Note: the PDK is modified. The flow below ran on ASAP7 with modified .lib files, in which the cells' delays, pin capacitances and power were randomly rescaled. The results are therefore not those of the original ASAP7. The other PDK files (.lef, .gds, wire RC) are unchanged.

$ cat src/rtl/multdiv_sequencer.sv
// Multi-cycle signed multiply/divide controller. It owns no adder: every add or
// subtract is steered through the shared execute-stage add/sub unit, one per cycle.
// Multiply is radix-2 Booth. Divide is restoring division on magnitudes.
module multdiv_sequencer #(
  parameter int unsigned WIDTH = 32,
  parameter int unsigned ITERS = 32
) (
  input  logic             clock,
  input  logic             reset,
  input  logic [WIDTH-1:0] data_operandA,
  input  logic [WIDTH-1:0] data_operandB,
  input  logic             ctrl_MULT,
  input  logic             ctrl_DIV,
  output logic [WIDTH-1:0] data_result,
  output logic             data_exception,
  output logic             data_resultRDY,
  output logic             busy,
  output logic [WIDTH-1:0] as_operandA,
  output logic [WIDTH-1:0] as_operandB,
  output logic [4:0]       as_opcode,
  input  logic [WIDTH-1:0] as_result,
  input  logic             as_overflow
);

  localparam logic [4:0] OpAdd    = 5'b00000;
  localparam logic [4:0] OpSub    = 5'b00001;
  localparam logic [5:0] LastIter = 6'(ITERS - 1);
  localparam logic [WIDTH-1:0] MinVal = {1'b1, {(WIDTH-1){1'b0}}};

  typedef enum logic [2:0] {
    StIdle,
    StMulIter,
    StDivAbsA,
    StDivAbsB,
    StDivIter,
    StDivFixQ,
    StDone
  } state_e;

  state_e state_q, state_d;

  // Datapath registers are shared by both operations:
  //   acc: product high word (hi) / divide remainder (R)
  //   lo : product low word / dividend, then quotient (Q)
  //   m  : multiplicand (M) / divisor magnitude (D)
  logic [WIDTH-1:0] acc_q, acc_d;
  logic [WIDTH-1:0] lo_q, lo_d;
  logic [WIDTH-1:0] m_q, m_d;
  logic             qbit_q, qbit_d;   // Booth extra bit below lo
  logic [5:0]       cnt_q, cnt_d;
  logic             neg_q, neg_d;     // quotient must be negated
  logic             ovf_q, ovf_d;     // MinVal / -1 divide
  logic [WIDTH-1:0] res_q, res_d;
  logic             exc_q, exc_d;

  // Scratch values for the iteration states.
  logic             sum_sign;
  logic [WIDTH-1:0] rem_shift;
  logic             rem_top;
  logic             borrow;

  // State and datapath registers; reset aborts any operation in flight.
  always_ff @(posedge clock or negedge reset) begin
    if (!reset) begin
      state_q <= StIdle;
      acc_q   <= '0;
      lo_q    <= '0;
      m_q     <= '0;
      qbit_q  <= 1'b0;
      cnt_q   <= '0;
      neg_q   <= 1'b0;
      ovf_q   <= 1'b0;
      res_q   <= '0;
      exc_q   <= 1'b0;
    end else begin
      state_q <= state_d;
      acc_q   <= acc_d;
      lo_q    <= lo_d;
      m_q     <= m_d;
      qbit_q  <= qbit_d;
      cnt_q   <= cnt_d;
      neg_q   <= neg_d;
      ovf_q   <= ovf_d;
      res_q   <= res_d;
      exc_q   <= exc_d;
    end
  end

  // Next-state logic and add/sub unit steering.
  always_comb begin
    state_d     = state_q;
    acc_d       = acc_q;
    lo_d        = lo_q;
    m_d         = m_q;
    qbit_d      = qbit_q;
    cnt_d       = cnt_q;
    neg_d       = neg_q;
    ovf_d       = ovf_q;
    res_d       = res_q;
    exc_d       = exc_q;
    as_operandA = '0;
    as_operandB = '0;
    as_opcode   = OpAdd;
    sum_sign    = 1'b0;
    rem_shift   = '0;
    rem_top     = 1'b0;
    borrow      = 1'b0;

    case (state_q)
      StIdle: begin
        // Multiply has priority when both requests arrive together.
        if (ctrl_MULT) begin
          m_d     = data_operandA;
          acc_d   = '0;
          lo_d    = data_operandB;
          qbit_d  = 1'b0;
          cnt_d   = '0;
          state_d = StMulIter;
        end else if (ctrl_DIV) begin
          if (data_operandB == '0) begin
            res_d   = '0;
            exc_d   = 1'b1;
            state_d = StDone;
          end else begin
            lo_d    = data_operandA;
            m_d     = data_operandB;
            acc_d   = '0;
            cnt_d   = '0;
            neg_d   = data_operandA[WIDTH-1] ^ data_operandB[WIDTH-1];
            ovf_d   = (data_operandA == MinVal) && (&data_operandB);
            state_d = StDivAbsA;
          end
        end
      end

      StMulIter: begin
        as_operandA = acc_q;
        case ({lo_q[0], qbit_q})
          2'b01: begin
            as_operandB = m_q;
            as_opcode   = OpAdd;
          end
          2'b10: begin
            as_operandB = m_q;
            as_opcode   = OpSub;
          end
          default: begin
            as_operandB = '0;
            as_opcode   = OpAdd;
          end
        endcase
        // Recover the true sign of the 33-bit sum before the arithmetic shift.
        sum_sign = as_result[WIDTH-1] ^ as_overflow;
        acc_d    = {sum_sign, as_result[WIDTH-1:1]};
        lo_d     = {as_result[0], lo_q[WIDTH-1:1]};
        qbit_d   = lo_q[0];
        cnt_d    = cnt_q + 6'd1;
        if (cnt_q == LastIter) begin
          res_d   = lo_d;
          exc_d   = (acc_d != {WIDTH{lo_d[WIDTH-1]}});
          state_d = StDone;
        end
      end

      StDivAbsA: begin
        as_operandB = lo_q;
        as_opcode   = lo_q[WIDTH-1] ? OpSub : OpAdd;
        lo_d        = as_result;
        state_d     = StDivAbsB;
      end

      StDivAbsB: begin
        as_operandB = m_q;
        as_opcode   = m_q[WIDTH-1] ? OpSub : OpAdd;
        m_d         = as_result;
        state_d     = StDivIter;
      end

      StDivIter: begin
        // rem_top is bit 32 of the shifted remainder; if set, R' >= D regardless.
        rem_top     = acc_q[WIDTH-1];
        rem_shift   = {acc_q[WIDTH-2:0], lo_q[WIDTH-1]};
        as_operandA = rem_shift;
        as_operandB = m_q;
        as_opcode   = OpSub;
        // Unsigned borrow of rem_shift - D.
        borrow = (~rem_shift[WIDTH-1] & m_q[WIDTH-1]) |
                 (~(rem_shift[WIDTH-1] ^ m_q[WIDTH-1]) & as_result[WIDTH-1]);
        if (rem_top | ~borrow) begin
          acc_d = as_result;
          lo_d  = {lo_q[WIDTH-2:0], 1'b1};
        end else begin
          acc_d = rem_shift;
          lo_d  = {lo_q[WIDTH-2:0], 1'b0};
        end
        cnt_d = cnt_q + 6'd1;
        if (cnt_q == LastIter) begin
          state_d = StDivFixQ;
        end
      end

      StDivFixQ: begin
        as_operandB = lo_q;
        as_opcode   = neg_q ? OpSub : OpAdd;
        // MinVal / -1 yields MinVal naturally; only the flag needs raising.
        res_d       = as_result;
        exc_d       = ovf_q;
        state_d     = StDone;
      end

      StDone: begin
        state_d = StIdle;
      end

      default: begin
        state_d = StIdle;
      end
    endcase
  end

  // Status outputs decoded from registered state.
  always_comb begin
    busy           = (state_q != StIdle);
    data_resultRDY = (state_q == StDone);
    data_result    = res_q;
    data_exception = exc_q;
  end

endmodule

$ cat config.mk
export PLATFORM = asap7
export DESIGN_NAME = multdiv_sequencer
export DESIGN_NICKNAME = d
export VERILOG_FILES = /design/src/rtl/multdiv_sequencer.sv
export SDC_FILE = /design/constraint.sdc
export NUM_CORES = 1
export LEC_CHECK = 0
export ABC_AREA = 1
export BC_NLDM_LIB_FILES = /design/modified/asap7sc7p5t_AO_RVT_FF_nldm_211120.lib /design/modified/asap7sc7p5t_INVBUF_RVT_FF_nldm_220122.lib /design/modified/asap7sc7p5t_OA_RVT_FF_nldm_211120.lib /design/modified/asap7sc7p5t_SIMPLE_RVT_FF_nldm_211120.lib /design/modified/asap7sc7p5t_SEQ_RVT_FF_nldm_220123.lib
export BUFFER_PORTS_ARGS = -buffer_cell BUFx2_ASAP7_75t_R
export CAP_MARGIN = 0
export CORE_MARGIN = 3
export CORE_UTILIZATION = 30
export CORNER = BC
export DETAILED_ROUTE_END_ITERATION = 12
export SYNTH_ARGS = -nofsm -noshare
export SYNTH_HDL_FRONTEND = slang
export SYNTH_SLANG_ARGS = --single-unit
$ cat constraint.sdc
# times in ps, capacitances in fF
create_clock -name clock -period 580 [get_ports clock]
set_clock_uncertainty 10 [all_clocks]
set_input_delay 145 -clock clock [delete_from_list [all_inputs] [get_ports clock]]
set_output_delay 145 -clock clock [all_outputs]
set_load 2 [all_outputs]
$ cat asap7_excerpts/config.mk
# Excerpt of asap7/config.mk
# A value set with ?= is a default, which the design's own settings replace.
export DONT_USE_CELLS          = *x1p*_ASAP7* *xp*_ASAP7*
export DONT_USE_CELLS          += SDF* ICG*
export IO_PLACER_H             ?= M4
export IO_PLACER_V             ?= M5
export MIN_ROUTING_LAYER       ?= M2
export MIN_CLK_ROUTING_LAYER   ?= M4
export MAX_ROUTING_LAYER       ?= M7
$ cat asap7_excerpts/tech.lef
# Excerpt of asap7/lef/asap7_tech_1x_201209.lef
LAYER M2
  TYPE ROUTING ;
  DIRECTION HORIZONTAL ;
  WIDTH 0.018 ;
  PITCH 0.045 0.036 ;
END M2
LAYER M3
  TYPE ROUTING ;
  DIRECTION VERTICAL ;
  PITCH 0.036 ;
  WIDTH 0.018 ;
END M3
LAYER M4
  TYPE ROUTING ;
  DIRECTION HORIZONTAL ;
  PITCH 0.048 ;
  WIDTH 0.024 ;
END M4
LAYER M5
  TYPE ROUTING ;
  DIRECTION VERTICAL ;
  PITCH 0.048 ;
  WIDTH 0.024 ;
END M5
LAYER M6
  TYPE ROUTING ;
  DIRECTION HORIZONTAL ;
  PITCH 0.064 ;
  WIDTH 0.032 ;
END M6
LAYER M7
  TYPE ROUTING ;
  DIRECTION VERTICAL ;
  PITCH 0.064 ;
  WIDTH 0.032 ;
  TYPE ROUTING ;
  DIRECTION VERTICAL ;
END M7
# Excerpt of asap7/lef/asap7sc7p5t_28_R_1x_220121a.lef
SITE asap7sc7p5t
  CLASS CORE ;
  SIZE 0.054 BY 0.270 ;
END asap7sc7p5t
$ cat asap7_excerpts/setRC.tcl
# Excerpt of asap7/setRC.tcl
# kohm/um and fF/um, for estimates until the routed wires are extracted.
set_layer_rc -layer M2 -resistance 4.62311E-02 -capacitance 1.84542E-01
set_layer_rc -layer M3 -resistance 3.63251E-02 -capacitance 1.53955E-01
set_layer_rc -layer M4 -resistance 2.03083E-02 -capacitance 1.89434E-01
set_layer_rc -layer M5 -resistance 1.93005E-02 -capacitance 1.71593E-01
set_layer_rc -layer M6 -resistance 1.18619E-02 -capacitance 1.76146E-01
set_layer_rc -layer M7 -resistance 1.25311E-02 -capacitance 1.47030E-01
set_wire_rc -signal -resistance 3.23151E-02 -capacitance 1.73323E-01
set_wire_rc -clock -resistance 5.13971E-02 -capacitance 1.44549E-01
$ cat asap7_excerpts/modified/cells.lib
/* modified .lib: these are not the original PDK's values */
/* An excerpt, not the whole library; the values are the modified ones that the flow read. Cells:
   for some kinds of gate, the type with the most instances after synthesis. It also covers part of
   the worst setup path after synthesis. Delay tables are given for some arcs of that path, cut to
   the rows and columns near its slews and loads. Where several tables fit an arc's edges, the
   slowest sets its delay; tables that set no delay on this path are left out. Further tables are
   examples, with their first few index points only. Units and nominal conditions, the same in each
   file, are given once. Everything else is left out. */
/* /design/modified/asap7sc7p5t_AO_RVT_FF_nldm_211120.lib (modified) */
library (asap7sc7p5t_AO_RVT_FF_nldm_211120) {
  delay_model : table_lookup;
  capacitive_load_unit (1,ff);
  leakage_power_unit : "1pW";
  time_unit : "1ps";
  voltage_unit : "1V";
  nom_voltage : 0.77;
  lu_table_template (delay_template_7x7_x1) {
    variable_1 : input_net_transition;
    variable_2 : total_output_net_capacitance;
  }
  cell (AO21x1_ASAP7_75t_R) {
    area : 0.08748;
    leakage_power () {
      value : 139.426;
    }
    pin (Y) {
      direction : output;
      function : "(A1 * A2) + (B)";
      timing () {
        related_pin : "B";
        timing_sense : positive_unate;
        timing_type : combinational;
        when : "(!A1 * A2)";
        cell_fall (delay_template_7x7_x1) {
          index_1 ("5, 10, 20");
          index_2 ("1.44, 2.88, 5.76");
          values ( \
            "32.7926, 40.0361, 53.2497", \
            "34.9251, 42.1472, 55.381", \
            "38.9558, 46.2214, 59.4615" \
          );
        }
      }
    }
    pin (A1) {
      direction : input;
      capacitance : 0.644808;
    }
    pin (A2) {
      direction : input;
      capacitance : 0.65954;
    }
    pin (B) {
      direction : input;
      capacitance : 0.659842;
    }
  }
}
/* /design/modified/asap7sc7p5t_INVBUF_RVT_FF_nldm_220122.lib (modified) */
library (asap7sc7p5t_INVBUF_RVT_FF_nldm_211120) {
  lu_table_template (delay_template_7x7_x1) {
    variable_1 : input_net_transition;
    variable_2 : total_output_net_capacitance;
  }
  power_lut_template (power_template_7x7_x1) {
    variable_1 : input_transition_time;
    variable_2 : total_output_net_capacitance;
  }
  cell (BUFx2_ASAP7_75t_R) {
    area : 0.0729;
    leakage_power () {
      value : 140.036;
    }
    pin (Y) {
      direction : output;
      function : "A";
      timing () {
        related_pin : "A";
        timing_sense : positive_unate;
        timing_type : combinational;
        cell_fall (delay_template_7x7_x1) {
          index_1 ("10, 20, 40, 80");
          index_2 ("2.88, 5.76, 11.52");
          values ( \
            "20.5217, 25.0272, 33.2857", \
            "24.2515, 28.7603, 36.9685", \
            "30.0633, 34.7259, 43.0419", \
            "38.1608, 42.9517, 51.4981" \
          );
        }
      }
    }
    pin (A) {
      direction : input;
      capacitance : 0.634746;
    }
  }
  cell (INVx1_ASAP7_75t_R) {
    area : 0.04374;
    leakage_power () {
      value : 63.9278;
    }
    pin (Y) {
      direction : output;
      function : "!A";
      internal_power () {
        related_pin : "A";
        rise_power (power_template_7x7_x1) {
          index_1 ("5, 10, 20");
          index_2 ("0.72, 1.44, 2.88");
          values ( \
            "0.16392, 0.168822, 0.172845", \
            "0.157827, 0.160777, 0.163763", \
            "0.159955, 0.161108, 0.16207" \
          );
        }
      }
    }
    pin (A) {
      direction : input;
      capacitance : 0.786273;
    }
  }
  cell (INVx3_ASAP7_75t_R) {
    area : 0.0729;
    pin (Y) {
      direction : output;
      function : "!A";
      timing () {
        related_pin : "A";
        timing_sense : negative_unate;
        timing_type : combinational;
        cell_fall (delay_template_7x7_x1) {
          index_1 ("40, 80, 160");
          index_2 ("2.88, 5.76, 11.52");
          values ( \
            "17.6402, 25.2668, 36.917", \
            "22.0594, 32.2714, 47.8504", \
            "26.92, 40.426, 61.44" \
          );
        }
      }
    }
    pin (A) {
      direction : input;
      capacitance : 2.25337;
    }
  }
}
/* /design/modified/asap7sc7p5t_OA_RVT_FF_nldm_211120.lib (modified) */
library (asap7sc7p5t_OA_RVT_FF_nldm_211120) {
  lu_table_template (delay_template_7x7_x1) {
    variable_1 : input_net_transition;
    variable_2 : total_output_net_capacitance;
  }
  power_lut_template (power_template_7x7_x1) {
    variable_1 : input_transition_time;
    variable_2 : total_output_net_capacitance;
  }
  cell (OAI21x1_ASAP7_75t_R) {
    area : 0.11664;
    leakage_power () {
      value : 112.637;
    }
    pin (Y) {
      direction : output;
      function : "(!A1 * !A2) + (!B)";
      timing () {
        related_pin : "A1";
        timing_sense : negative_unate;
        timing_type : combinational;
        cell_rise (delay_template_7x7_x1) {
          index_1 ("5, 10, 20");
          index_2 ("0.72, 1.44");
          values ( \
            "10.5975, 13.2607", \
            "12.69, 15.3114", \
            "16.1822, 19.4246" \
          );
        }
      }
      internal_power () {
        related_pin : "B";
        when : "(!A1 * A2)";
        rise_power (power_template_7x7_x1) {
          index_1 ("5, 10, 20");
          index_2 ("0.72, 1.44");
          values ( \
            "0.645597, 0.65808", \
            "0.630641, 0.638173", \
            "0.630819, 0.636536" \
          );
        }
      }
    }
    pin (A1) {
      direction : input;
      capacitance : 1.61097;
    }
    pin (A2) {
      direction : input;
      capacitance : 1.4026;
    }
    pin (B) {
      direction : input;
      capacitance : 1.79256;
    }
  }
}
/* /design/modified/asap7sc7p5t_SIMPLE_RVT_FF_nldm_211120.lib (modified) */
library (asap7sc7p5t_SIMPLE_RVT_FF_nldm_250407) {
  lu_table_template (delay_template_7x7) {
    variable_1 : input_net_transition;
    variable_2 : total_output_net_capacitance;
  }
  cell (AND2x2_ASAP7_75t_R) {
    area : 0.08748;
    cell_leakage_power : 189.176;
    leakage_power () {
      value : 189.176;
    }
    pin (Y) {
      direction : output;
      function : "(A * B)";
    }
    pin (A) {
      direction : input;
      capacitance : 0.701253;
    }
    pin (B) {
      direction : input;
      capacitance : 0.715494;
    }
  }
  cell (AND2x4_ASAP7_75t_R) {
    area : 0.1458;
    pin (Y) {
      direction : output;
      function : "(A * B)";
      timing () {
        related_pin : "A";
        timing_sense : positive_unate;
        timing_type : combinational;
        cell_fall (delay_template_7x7) {
          index_1 ("40, 80, 160");
          index_2 ("5.76, 11.52");
          values ( \
            "40.0755, 45.9291", \
            "51.2392, 57.3132", \
            "67.3595, 73.899" \
          );
        }
      }
    }
    pin (A) {
      direction : input;
      capacitance : 1.39908;
    }
    pin (B) {
      direction : input;
      capacitance : 1.34825;
    }
  }
  cell (NAND2x1_ASAP7_75t_R) {
    area : 0.08748;
    cell_leakage_power : 144.585;
    leakage_power () {
      value : 144.585;
    }
    pin (Y) {
      direction : output;
      function : "(!A) + (!B)";
    }
    pin (A) {
      direction : input;
      capacitance : 1.32715;
    }
    pin (B) {
      direction : input;
      capacitance : 1.32908;
    }
  }
  cell (NAND2x2_ASAP7_75t_R) {
    area : 0.1458;
    pin (Y) {
      direction : output;
      function : "(!A) + (!B)";
      timing () {
        related_pin : "B";
        timing_sense : negative_unate;
        timing_type : combinational;
        cell_rise (delay_template_7x7) {
          index_1 ("20, 40, 80");
          index_2 ("2.88, 5.76, 11.52, 23.04");
          values ( \
            "21.1326, 28.3913, 41.1249, 66.202", \
            "27.8779, 37.4057, 52.3303, 77.529", \
            "37.8132, 50.3233, 69.9361, 100.001" \
          );
        }
      }
    }
    pin (A) {
      direction : input;
      capacitance : 2.58188;
    }
    pin (B) {
      direction : input;
      capacitance : 2.73276;
    }
  }
  cell (NOR2x1_ASAP7_75t_R) {
    area : 0.08748;
    cell_leakage_power : 69.2681;
    leakage_power () {
      value : 69.2681;
    }
    pin (Y) {
      direction : output;
      function : "(!A * !B)";
      timing () {
        related_pin : "A";
        timing_sense : negative_unate;
        timing_type : combinational;
        cell_rise (delay_template_7x7) {
          index_1 ("5, 10, 20");
          index_2 ("0.72, 1.44, 2.88");
          values ( \
            "10.7085, 13.6899, 19.5212", \
            "12.632, 15.7086, 21.569", \
            "15.1101, 18.7782, 25.2901" \
          );
        }
      }
    }
    pin (A) {
      direction : input;
      capacitance : 1.68863;
    }
    pin (B) {
      direction : input;
      capacitance : 1.71149;
    }
  }
  cell (OR2x2_ASAP7_75t_R) {
    area : 0.08748;
    pin (Y) {
      direction : output;
      function : "(A) + (B)";
      timing () {
        related_pin : "B";
        timing_sense : positive_unate;
        timing_type : combinational;
        cell_fall (delay_template_7x7) {
          index_1 ("20, 40, 80, 160");
          index_2 ("1.44, 2.88");
          values ( \
            "29.6652, 33.1514", \
            "36.2588, 39.8721", \
            "45.3612, 49.1561", \
            "57.9854, 62.1604" \
          );
        }
      }
    }
    pin (A) {
      direction : input;
      capacitance : 0.706166;
    }
    pin (B) {
      direction : input;
      capacitance : 0.703612;
    }
  }
  cell (OR4x1_ASAP7_75t_R) {
    area : 0.10206;
    cell_leakage_power : 165.262;
    leakage_power () {
      value : 165.262;
    }
    pin (Y) {
      direction : output;
      function : "(A) + (B) + (C) + (D)";
    }
    pin (A) {
      direction : input;
      capacitance : 0.808024;
    }
    pin (B) {
      direction : input;
      capacitance : 0.754783;
    }
    pin (C) {
      direction : input;
      capacitance : 0.753171;
    }
    pin (D) {
      direction : input;
      capacitance : 0.775445;
    }
  }
  cell (TIEHIx1_ASAP7_75t_R) {
    area : 0.04374;
    cell_leakage_power : 1.58267;
    leakage_power () {
      value : 1.58267;
    }
    pin (H) {
      direction : output;
      function : "1";
    }
  }
  cell (XOR2x2_ASAP7_75t_R) {
    area : 0.16038;
    cell_leakage_power : 283.896;
    leakage_power () {
      value : 283.896;
    }
    pin (Y) {
      direction : output;
      function : "(A * !B) + (!A * B)";
      timing () {
        related_pin : "A";
        timing_sense : non_unate;
        timing_type : combinational;
        cell_rise (delay_template_7x7) {
          index_1 ("5, 10, 20");
          index_2 ("1.44, 2.88");
          values ( \
            "24.4097, 27.1416", \
            "25.9603, 28.6965", \
            "28.6569, 31.3954" \
          );
        }
      }
    }
    pin (A) {
      direction : input;
      capacitance : 1.04562;
    }
    pin (B) {
      direction : input;
      capacitance : 1.13583;
    }
  }
}
/* /design/modified/asap7sc7p5t_SEQ_RVT_FF_nldm_220123.lib (modified) */
library (asap7sc7p5t_SEQ_RVT_FF_nldm_220123) {
  lu_table_template (delay_template_7x7) {
    variable_1 : input_net_transition;
    variable_2 : total_output_net_capacitance;
  }
  power_lut_template (passive_power_template_7x1) {
    variable_1 : input_transition_time;
  }
  cell (DFFASRHQNx1_ASAP7_75t_R) {
    area : 0.37908;
    leakage_power () {
      value : 324.141;
    }
    pin (QN) {
      direction : output;
      function : "IQN";
      timing () {
        related_pin : "CLK";
        timing_sense : non_unate;
        timing_type : rising_edge;
        cell_fall (delay_template_7x7) {
          index_1 ("5, 10");
          index_2 ("5.76, 11.52");
          values ( \
            "81.7654, 104.292", \
            "83.9911, 106.517" \
          );
        }
      }
    }
    pin (CLK) {
      direction : input;
      capacitance : 0.518247;
      internal_power () {
        when : "(!D * !RESETN * !SETN * !QN)";
        rise_power (passive_power_template_7x1) {
          index_1 ("5, 10, 20");
          values ( \
            "0.558615, 0.550532, 0.542703" \
          );
        }
      }
    }
    pin (D) {
      direction : input;
      capacitance : 0.642132;
    }
    pin (RESETN) {
      direction : input;
      capacitance : 0.826996;
    }
    pin (SETN) {
      direction : input;
      capacitance : 1.19939;
    }
    ff (IQN,IQNN) {
      clear : "!SETN";
      clocked_on : "CLK";
      next_state : "!D";
      preset : "!RESETN";
    }
  }
}
Results with the modified .lib:
The excerpt's cells in the synthesized netlist
instances and area
  cell                           number  area (µm²)
  OAI21x1                        248     28.927
  INVx1                          213     9.317
  DFFASRHQNx1                    141     53.450
  BUFx2                          91      6.634
  AO21x1                         85      7.436
  NAND2x1                        81      7.086
  NOR2x1                         67      5.861
  AND2x2                         47      4.112
  OR4x1                          28      2.858
  XOR2x2                         19      3.047
  NAND2x2                        12      1.750
  INVx3                          3       0.219
  AND2x4                         1       0.146
  OR2x2                          1       0.087
  TIEHIx1                        1       0.044
  types not in the excerpt (25)  314     39.541
  all cells                      1352    170.513

Cell delays on the worst setup path before layout
No wires, ideal clock.

start of the path
  path kind = reg-to-output
  clock arrival at the launching flip-flop = 0.0 ps

arcs
  cell         arc        transitions   slew at the input (ps)  fanout  output load (fF)  arc delay (ps)
  DFFASRHQNx1  CLK -> QN  rise -> fall  0.0                     7       7.37              85.8
  AND2x4       A -> Y     fall -> fall  69.4                    7       6.52              49.1
  NAND2x2      B -> Y     fall -> rise  20.1                    7       6.24              29.5
  INVx3        A -> Y     rise -> fall  43.7                    9       10.30             35.4
  OR2x2        B -> Y     fall -> fall  44.7                    2       1.32              37.0
  AO21x1       B -> Y     fall -> fall  12.7                    5       2.81              42.9
  BUFx2        A -> Y     fall -> fall  33.1                    10      5.39              32.1
  AO22x1       B1 -> Y    fall -> fall  20.3                    1       2.00              50.5

at the end point
  arrival time = 362.2 ps
  required time = 425.0 ps
  path slack = 62.8 ps

Results with the modified .lib:
==> impl_metrics.tcl <==
set metrics [dict create \
    min_to "acc_q[22]" \
    cts_max_path_buffers 2 \
    port_buffers 200 \
    drive_above_1_share_pct 33.1 \
    required_ps 425 \
    max_cap_violations 0 \
    post-route-period-util_pct 97.4 \
    wl_per_cell_um 3.23 \
    whs_ps 51.7 \
    cts_sinks 141 \
    dieArea_um2 890 \
    cts-htree-levels 4 \
    cts_buffers 17 \
    cts.root.buffer_cell "BUFx8" \
    max_freq_ghz 1.77 \
    hp-class "register to register" \
    hold_violations 0 \
    p_leak_nw 166 \
    place_hpwl_um 4560 \
    path_buf_inv 3 \
    worstMarginPinSlew_ps 229 \
    wl_m2_um 2080 \
    synth.distinct_cells 40 \
    synthCells 1352 \
    grt_pass1_wl_um 8330 \
    finalSetupViolations 0 \
    die_width_um 29.8 \
    async_flop_share_pct 100 \
    die_h_um 29.8 \
    final_nets 1755 \
    fillCellCount 2792 \
    end_kind "output port" \
    synth_seq_area_share_pct 31.3 \
    setup_tns_ps 0 \
    seq_area_um2 53.5 \
    r2r-end "lo_q[1]" \
    avgSynthCellArea_um2 0.126 \
    grt_pass1_vias 12544 \
    antenna_left 0 \
    gr-total-overflow 0 \
    clock_latency_ps 83 \
    cts_tree "built" \
    min_from "acc_q[22]" \
    critical_path_class "register to output port" \
    synth-compound-area-share_pct 40.1 \
    synth_simple_gate_area_share_pct 15.2 \
    synth_warnings 1 \
    path_clk_slew_ps 12 \
    drtPass1Iterations 4 \
    vias_per_cell 7.84 \
    finalMaxSlewViolations 0 \
    wl_um 5950 \
    powerDensity_nw_per_um2 20600 \
    critical_path.top_delay_family "compound AO/OA/AOI/OAI gates" \
    r2r-start "state_q[1]" \
    worst-path-max-fanout 16 \
    slew_headroom_pct 28.5 \
    rsz0062_at_grt "no" \
    synth_comb_area_leader "compound AO/OA/AOI/OAI gates" \
    synthTopCellsByArea "DFFASRHQNx1 (31%), OAI21x1 (17%), INVx1 (5.5%), AO21x1 (4.4%), NAND2x1 (4.2%)" \
    m3WireLength_um 2530 \
    drc 0 \
    num_rows 87 \
    vias 14425 \
    area_delta_synth_final_pct 16.9 \
    cp.arrival_ps 410 \
    ir_drop_uv 5490 \
    crit_chain "AND2x6 -> NAND2x2 -> INVx3 -> OR2x2 -> AO21x2 -> BUFx4 -> AO22x1 -> BUFx2" \
    wl_m4_um 903 \
    status "complete, no violations" \
    netlist.area_leader.share_pct 31.3 \
    synth_top_area_cell "DFFASRHQNx1" \
    reg2reg_depth 8 \
    layout_min_cycle_time_ps 565 \
    grt_max_degree 75 \
    startpoint_type "register" \
    coreArea_um2 559 \
    multi_input_area_um2 98.2 \
    crit_path_max_incr_delay_ps 72 \
    ys.flop_type "DFFASRHQNx1" \
    drt_iter0_markers 310 \
    synth-xor-area-share_pct 1.79 \
    start_util_pct 30.5 \
    reg2reg_slack_ps 66 \
    synthAdderAreaFrac_pct 0 \
    hold_depth 1 \
    crit_slowest_cell "DFFASRHQNx1" \
    antenna_cells 0 \
    synth_area_um2 171 \
    io_pins 205 \
    synth.ff_latch_count 141 \
    grt_usage_pct 7.83 \
    place_congestion 0.591 \
]
[kinds of logic after synthesis]
group	after synthesis
other	2
DFF	141
buffers and inverters	333
xor gates and xnor gates	19
AOI/OAI and AO/OA	586
and+or+nand+nor	271
[per-layer routing]
layer  up-vias  part of all wire, %  global-route usage (%)
M6           0                    0                       0
M4         185                   15                    4.92
M7           -                    0                       0
M2        8157                   35                    16.5
M5           4                  7.3                    3.71
M3        1010                   43                    13.7
M1        5069                    -                       -
[flip-flops by register name, summed over array words and instances, names as in the netlist]
register and cells:
acc_q 32, data_result 32, cnt_q 6, m_q 32
qbit_q 1, neg_q 1, data_exception 1, lo_q 32
ovf_q 1, state_q 3
[layout by cell type, fill, tap and decap left out, drive strengths merged, types with 13 or more instances in the layout]
| master | instances |
|---|---|
| AOI21 | 24 |
| TIEHI | 141 |
| NOR2 | 77 |
| AND3 | 13 |
| AND2 | 49 |
| AOI211 | 24 |
| AO32 | 32 |
| OAI21 | 248 |
| AO21 | 85 |
| AO22 | 32 |
| NAND2 | 93 |
| DFFASRHQN | 141 |
| OA21 | 54 |
| INV | 229 |
| XOR2 | 19 |
| OR4 | 28 |
| BUF | 275 |
| OA22 | 44 |
| OA211 | 40 |
[final cells by class]
cell class / count / share of cell area, %
Multi-Input combinational cell: 877 / 49.3
Tie cell: 145 / 3.18
Clock inverter: 8 / 0.256
Timing Repair Buffer: 251 / 9.99
Clock buffer: 24 / 2.97
Inverter: 221 / 4.96
Tap cell: 174 / 2.55
Sequential cell: 141 / 26.8
[power by group]
part | internal [mW] | switching [mW] | leakage [nW]
logic | 1.07 | 1.44 | 130
clock network | 0.371 | 0.183 | 9.92
registers | 0.949 | 0.102 | 26.5
total | 2.39 | 1.73 | 166
[repair_timing]
action                     4_1_cts  5_1_grt
resized for setup               14        8
setup buffers                    4        7
setup endpoints to repair       32       64
cloned                           1        1
hold buffers                     0        0
pin swaps                       26        5
[Yosys cell counts, types with 24 or more instances]
cell type    instances
INVx1              213
NAND2x1             81
AOI21x1             24
OR4x1               28
OA21x2              54
AO32x1              32
OA211x2             40
AO21x1              85
DFFASRHQNx1        141
OAI21x1            248
AOI211x1            24
BUFx2               91
AO22x1              25
NOR2x1              67
OA22x2              44
AND2x2              47
[worst max path at each step]
stage | startpoint | to | depth (start not counted)
after CTS | state_q[0] | as_operandB[19] | 8
after floorplan | state_q[1] | as_operandB[10] | 7
after global routing | state_q[1] | as_operandB[25] | 8
final | state_q[1] | as_operandB[29] | 8
after detailed placement | state_q[1] | as_operandB[19] | 8
after global placement | state_q[1] | as_operandB[0] | 8
[through the flow]
stage	instance area, um^2	total power [mW]	worst slack, ps	instances	utilization, %
floorplan	177	3.13	62.8	1495	-
global placement	191	3.49	70.9	1796	34.2
detailed placement	191	3.51	66.8	1796	34.2
CTS	198	4.09	1.81	1833	35.5
global route	199	4.23	2.48	1841	35.6
finish	199	4.12	14.9	1841	35.6
No activity file was read; power rests on OpenSTA's default activity.
